File: src/rtl/imem_responder_if.sv
// Fetch-side bus between the fetch stage (master) and the instruction memory responder (slave):
// a valid/ready request channel carrying the address and a valid/ready response channel carrying the word.
interface imem_responder_if #(
    parameter int ADDR_W = 16,
    parameter int DATA_W = 16
);
    logic              req_valid;
    logic [ADDR_W-1:0] req_addr;
    logic              req_ready;
    logic              resp_valid;
    logic              resp_ready;
    logic [DATA_W-1:0] resp_data;
    logic              resp_err;

    modport master (
        output req_valid, req_addr, resp_ready,
        input  req_ready, resp_valid, resp_data, resp_err
    );

    modport slave (
        input  req_valid, req_addr, resp_ready,
        output req_ready, resp_valid, resp_data, resp_err
    );
endinterface

File: src/rtl/imem_responder.sv
// Instruction-memory responder: serves fetch requests from a programmable word array.
// Optional wait states are built only when IMEM_WAIT_STATES_EN is defined.
module imem_responder #(
    parameter int              ADDR_W   = 16,
    parameter int              DATA_W   = 16,
    parameter int              DEPTH    = 256,
    parameter logic [DATA_W-1:0] NOP_WORD = '0
) (
    input  logic              clk,
    input  logic              rst_n,
    imem_responder_if.slave   bus,
    input  logic              flush,
    input  logic [3:0]        wait_cfg,
    input  logic              prog_we,
    input  logic [ADDR_W-1:0] prog_addr,
    input  logic [DATA_W-1:0] prog_data
);

    localparam int              IDX_W   = $clog2(DEPTH);
    localparam logic [ADDR_W:0] DEPTH_L = (ADDR_W + 1)'(DEPTH);

    typedef enum logic [1:0] {
        IDLE = 2'd0,
        WAIT = 2'd1,
        RESP = 2'd2
    } state_t;

    state_t            state;
    state_t            next_state;
    logic [DATA_W-1:0] mem [DEPTH];
    logic [DATA_W-1:0] resp_data_q;
    logic              resp_err_q;
    logic [DATA_W-1:0] rd_word;
    logic              rd_err;
    logic              prog_ok;
    logic              req_ready;
    logic              accept;
    logic              go_wait;

`ifdef IMEM_WAIT_STATES_EN
    logic [3:0]        cnt;
    logic [DATA_W-1:0] pend_data;
    logic              pend_err;

    assign go_wait = (wait_cfg != 4'd0);
`else
    logic unused_wait_cfg;

    assign unused_wait_cfg = ^wait_cfg;
    assign go_wait         = 1'b0;
`endif

    assign prog_ok   = ({1'b0, prog_addr} < DEPTH_L);
    assign rd_err    = !({1'b0, bus.req_addr} < DEPTH_L);
    assign rd_word   = rd_err ? NOP_WORD : mem[bus.req_addr[IDX_W-1:0]];
    assign req_ready = !flush && ((state == IDLE) || ((state == RESP) && bus.resp_ready));
    assign accept    = bus.req_valid && req_ready;

    assign bus.req_ready  = req_ready;
    assign bus.resp_valid = (state == RESP);
    assign bus.resp_data  = resp_data_q;
    assign bus.resp_err   = resp_err_q;

    // Array is intentionally not reset; a same-edge fetch sees the old word.
    always_ff @(posedge clk) begin
        if (prog_we && prog_ok) begin
            mem[prog_addr[IDX_W-1:0]] <= prog_data;
        end
    end

    always_ff @(posedge clk or negedge rst_n) begin
        if (!rst_n) begin
            state <= IDLE;
        end else begin
            state <= next_state;
        end
    end

    always_comb begin
        next_state = state;
        if (flush) begin
            next_state = IDLE;
        end else begin
            case (state)
                IDLE: begin
                    if (accept) next_state = go_wait ? WAIT : RESP;
                end
                RESP: begin
                    if (bus.resp_ready) next_state = accept ? (go_wait ? WAIT : RESP) : IDLE;
                end
`ifdef IMEM_WAIT_STATES_EN
                WAIT: begin
                    if (cnt == 4'd1) next_state = RESP;
                end
`endif
                default: next_state = IDLE;
            endcase
        end
    end

    // Response registers only update on entry to RESP; delayed fetches park in pend_* meanwhile.
    always_ff @(posedge clk or negedge rst_n) begin
        if (!rst_n) begin
            resp_data_q <= NOP_WORD;
            resp_err_q  <= 1'b0;
`ifdef IMEM_WAIT_STATES_EN
            cnt         <= 4'd0;
            pend_data   <= NOP_WORD;
            pend_err    <= 1'b0;
`endif
        end else begin
            if (accept && !go_wait) begin
                resp_data_q <= rd_word;
                resp_err_q  <= rd_err;
            end
`ifdef IMEM_WAIT_STATES_EN
            if (accept && go_wait) begin
                pend_data <= rd_word;
                pend_err  <= rd_err;
                cnt       <= wait_cfg;
            end else if (flush) begin
                cnt <= 4'd0;
            end else if (state == WAIT) begin
                cnt <= cnt - 4'd1;
                if (cnt == 4'd1) begin
                    resp_data_q <= pend_data;
                    resp_err_q  <= pend_err;
                end
            end
`endif
        end
    end

endmodule

File: src/flat_wrapper.sv
// flat-port wrapper written by rule: the top's interface ports become plain ports
module imem_responder_flat 
#(
    parameter int              ADDR_W   = 16,
    parameter int              DATA_W   = 16,
    parameter int              DEPTH    = 256,
    parameter logic [DATA_W-1:0] NOP_WORD = '0
)
  (clk, rst_n, flush, wait_cfg, prog_we, prog_addr, prog_data, bus_req_valid, bus_req_addr, bus_resp_ready, bus_req_ready, bus_resp_valid, bus_resp_data, bus_resp_err);
  imem_responder_if #(.ADDR_W(ADDR_W), .DATA_W(DATA_W)) bus_i ();
  input  logic clk;
  input  logic rst_n;
  input  logic flush;
  input  logic [3:0] wait_cfg;
  input  logic prog_we;
  input  logic [ADDR_W-1:0] prog_addr;
  input  logic [DATA_W-1:0] prog_data;
  input wire logic [$bits(bus_i.req_valid)-1:0] bus_req_valid;
  input wire logic [$bits(bus_i.req_addr)-1:0] bus_req_addr;
  input wire logic [$bits(bus_i.resp_ready)-1:0] bus_resp_ready;
  output wire logic [$bits(bus_i.req_ready)-1:0] bus_req_ready;
  output wire logic [$bits(bus_i.resp_valid)-1:0] bus_resp_valid;
  output wire logic [$bits(bus_i.resp_data)-1:0] bus_resp_data;
  output wire logic [$bits(bus_i.resp_err)-1:0] bus_resp_err;
  assign bus_i.req_valid = bus_req_valid;
  assign bus_i.req_addr = bus_req_addr;
  assign bus_i.resp_ready = bus_resp_ready;
  assign bus_req_ready = bus_i.req_ready;
  assign bus_resp_valid = bus_i.resp_valid;
  assign bus_resp_data = bus_i.resp_data;
  assign bus_resp_err = bus_i.resp_err;
  imem_responder #(.ADDR_W(ADDR_W), .DATA_W(DATA_W), .DEPTH(DEPTH), .NOP_WORD(NOP_WORD)) u_core (.clk(clk), .rst_n(rst_n), .bus(bus_i), .flush(flush), .wait_cfg(wait_cfg), .prog_we(prog_we), .prog_addr(prog_addr), .prog_data(prog_data));
endmodule
File: config.mk
export PLATFORM = ihp-sg13g2
export DESIGN_NAME = imem_responder_flat
export DESIGN_NICKNAME = d
export VERILOG_FILES = /design/src/rtl/imem_responder_if.sv /design/src/rtl/imem_responder.sv /design/src/flat_wrapper.sv
export SDC_FILE = /design/constraint.sdc
export NUM_CORES = 2
export LEC_CHECK = 0
export BUFFER_PORTS_ARGS = -buffer_cell sg13g2_buf_2
export CAP_MARGIN = 10
export CORE_MARGIN = 25
export CORE_UTILIZATION = 45
export CTS_BUF_LIST = sg13g2_buf_4
export CTS_CLUSTER_DIAMETER = 50
export DETAILED_ROUTE_END_ITERATION = 6
export PLACE_DENSITY_LB_ADDON = 0.25
export SLEW_MARGIN = 5
export SYNTH_ARGS = -nofsm -noshare
export SYNTH_HDL_FRONTEND = slang
export SYNTH_SLANG_ARGS = --single-unit
File: constraint.sdc
create_clock -name clk -period 5.1 [get_ports clk]
set_input_delay 0.765 -clock clk [delete_from_list [all_inputs] [get_ports clk]]
set_output_delay 0.765 -clock clk [all_outputs]
set_load 0.1 [all_outputs]
==> metrics.txt <==
outcome=finished with violations; violated checks=fanout limit; highest cell delay on the worst timing path=about 680 ps; Tightest Pin Transition=between 1000 and 1500 ps; Worst slew margin=roughly half; commonest non-fill, non-tap cells in the layout=mux2_1 (4323), dfrbpq_1 (4114), tiehi (4096); Final Hold Fails=0; clock slew at reported path FFs=60 ps; DIE WIDTH=939 um; Pins Over Slew Limit=0; fin crit share=slightly below 70%; DIE AREA=between 0.8 and 0.9 mm2; CP arrival=around 4300 ps; reg2reg end=u_core.bus.resp_data[10]; Fin Setup TNS=0 ps; Die Y=approximately 940 um; Clock Sinks=around 4100; synthesized instance count=around 13000; largest family of logic cells by synthesized area=multiplexers; largest net degree at the start of global routing=17; clock tree buffer depth=5; Detailed Routing Iterations Pass 1=7; total track usage=around an eighth; xor-xnor portion of the synthesized cell area=0%; Crit path depth=11; top cells by area, synth=dfrbpq_1 (57%), mux2_1 (22%), mux4_1 (11%); IO buf count=72; crit path capture=u_core.bus.resp_data[10]; post-synth top area cell=dfrbpq_1; Max rail drop VDD=slightly below 0.005 V; Layout fillers=between 40000 and 50000; H-tree Lvls=7; DRC viols=0; Bufs and invs on worst path=4; first-pass GRT wire length=roughly 1200 mm; max cap viols=0; number of global-route vias before repair=between 100k and 150k; post-CTS resize count=0; Final setup viols=0; crit-path max FO=8; worst path cell trace=buf_2 > buf_1 > buf_1 > and2_1 > a22oi_1 > a221oi_1 > nor4_1 > nor4_1 > nor4_1 > buf_1 > a21o_1; core area=around 0.79 mm2; Setup crit end kind=flip-flop; dpl hpwl=roughly 660 mm; #FFs+latches synth=about 4100; grt ovf=0; CP required=5930 ps; worst hold path type=flip-flop to flip-flop; Nets=between 15000 and 20000; share of layout cells above drive strength 1=7.53%; sequential fraction of the synthesis area=a little under three fifths; worst r2r src=u_core.mem[69][10]; Fin Hold WS=~300 ps; CTS tree=done; RSZ-0062 raised after global routing=no; fmax=around 0.29 GHz; Mapped Area=between 0.3 and 0.4 mm2; Slowest-stage cell, CP=nor4_1; Tmin final=approximately 3500 ps; Ports=77; CTS Buf Count=slightly above 800; Syn Area/Cell=around 28 um2; Crit Path Category=input pin to flip-flop; DR vias=roughly 120k; startpoint types=input pin; leading cell type in the layout, fill and taps excluded=mux2_1; pins over their fanout limit=7; Detailed Route WL=between 800 and 900 mm; worst-case clock skew=44.7 ps; Simple-Gate Fraction of Synth Area=2.48%; FF-to-FF path depth=9; Compound-Gate Fraction of Synth Area=between 1.5 and 2%; post-synthesis mux area share=32.8%; Clk Tree Root Cell=buf_4; reg-to-reg slack, setup=about 2300 ps; Layout area overhead=10.7%; n_taps=0; Worst Setup SP=bus_req_addr[3]; synth unique cells=36; Yosys Warn Count=1; DR WL/cell=between 40 and 50 um; routability cong.=roughly 0.53; Post-DRT Antenna Nets=0; row cnt=around 230; initial antenna violation count=37; Static Leakage=between 20000 and 30000 nW; Initial Util=between 40% and 50%; PD cells=around 160 mW/mm2; Clk Latency, worst-skew pair=between 900 and 1000 ps; critical path's top delay family=simple AND/OR/NAND/NOR gates; Yosys top cell area share=between 50 and 60%; Detailed Route Iter0 Violations=roughly 7700; Via density=approximately 6.3
## area by class of cell
cell class	count	area (um2)	share of cell area, %
Sequential cell	4114	202000	51.2
Multi-Input combinational cell	6942	131000	33.4
Tie cell	4096	29700	7.55
Timing Repair Buffer	1992	15300	3.89
Clock buffer	837	12100	3.09
Clock inverter	385	3160	0.802
Inverter	26	147	0.0373
Antenna cell	24	131	0.0332
## worst min-delay path: stages (launching register included)
cell	delay [ps]
dfrbpq_1	190
inv_1	30
a21oi_1	50
## power breakdown
part	switching [mW]	internal, mW	total (mW)
clock network	8.59	6.55	15.2
logic	1.82	1.10	2.92
registers	0.00424	43.4	43.4
## through the flow
stage	std cells	setup slack [ps]	utilization, %	area [um2]	power [mW]
6_report	18400	1610	50.1	394000	61.5
2_1_floorplan	16700	2820	-	385000	46.1
3_5_place_dp	17200	259	48.1	378000	46.9
4_1_cts	18400	1470	50.1	393000	61.3
5_1_grt	18400	1930	50.1	393000	62.8
3_3_place_gp	17200	249	48.1	378000	46.9
## worst min path at each step
stage                                        from                 endpoint  slack, ps  cells past startpoint
after floorplan                u_core.mem[116][7]       u_core.mem[116][7]        300                      1
after global placement    u_core.bus.resp_data[4]  u_core.bus.resp_data[4]        290                      2
after detailed placement  u_core.bus.resp_data[4]  u_core.bus.resp_data[4]        280                      2
after CTS                            prog_data[3]        u_core.mem[80][3]          7                      2
after global routing                        rst_n          u_core.state[1]          3                      2
final                         u_core.bus.resp_err      u_core.bus.resp_err        300                      2
## kinds of logic after synthesis
logic type             Yosys count
flip-flops                    4114
AO/OA/AOI/OAI                  579
buffers and inverters         1532
multiplexers                  5320
AND/OR/NAND/NOR               1043
other                            1
## routing by layer
layer   global-route usage [%]  up-vias  wire length [um]
Metal2                    27.0    55800            411000
Metal4                   0.721      242             34500
Metal1                       -    57700                 -
Metal5                   0.337        -              8450
Metal3                    21.0     2929            404000
## state kept, by name, summed over array words and instances, names as in the netlist
register              flops
u_core.mem             4096
u_core.bus.resp_err       1
u_core.state              1
u_core.bus.resp_data     16
## synth_stat cells
master    number
nor4_1        29
a21o_1        13
and3_2         1
buf_4        341
nor2_2        28
buf_8        452
or4_1          4
and4_1         5
inv_1         23
or2_2          1
a21oi_1      117
a221oi_1     100
a22oi_1      157
nor2b_1       30
nor2_1       288
inv_2          3
and2_1        60
buf_1        531
nor3_1        46
nor4_2         1
nor3_2         2
nand2_1      242
tiehi          1
mux2_1      4323
o21ai_1      192
nand4_1       30
nand2b_1     145
buf_16        32
nand3_1       95
mux4_1       997
dfrbpq_1    4114
or3_1          2
and3_1         7
buf_2        150
nand3b_1       7
or2_1         20
## what timing repair did
item	CTS	global route
setup buffers	0	0
hold buffers	6	10
endpoints found under the hold margin	13	15
No activity file was read; power rests on OpenSTA's default activity.
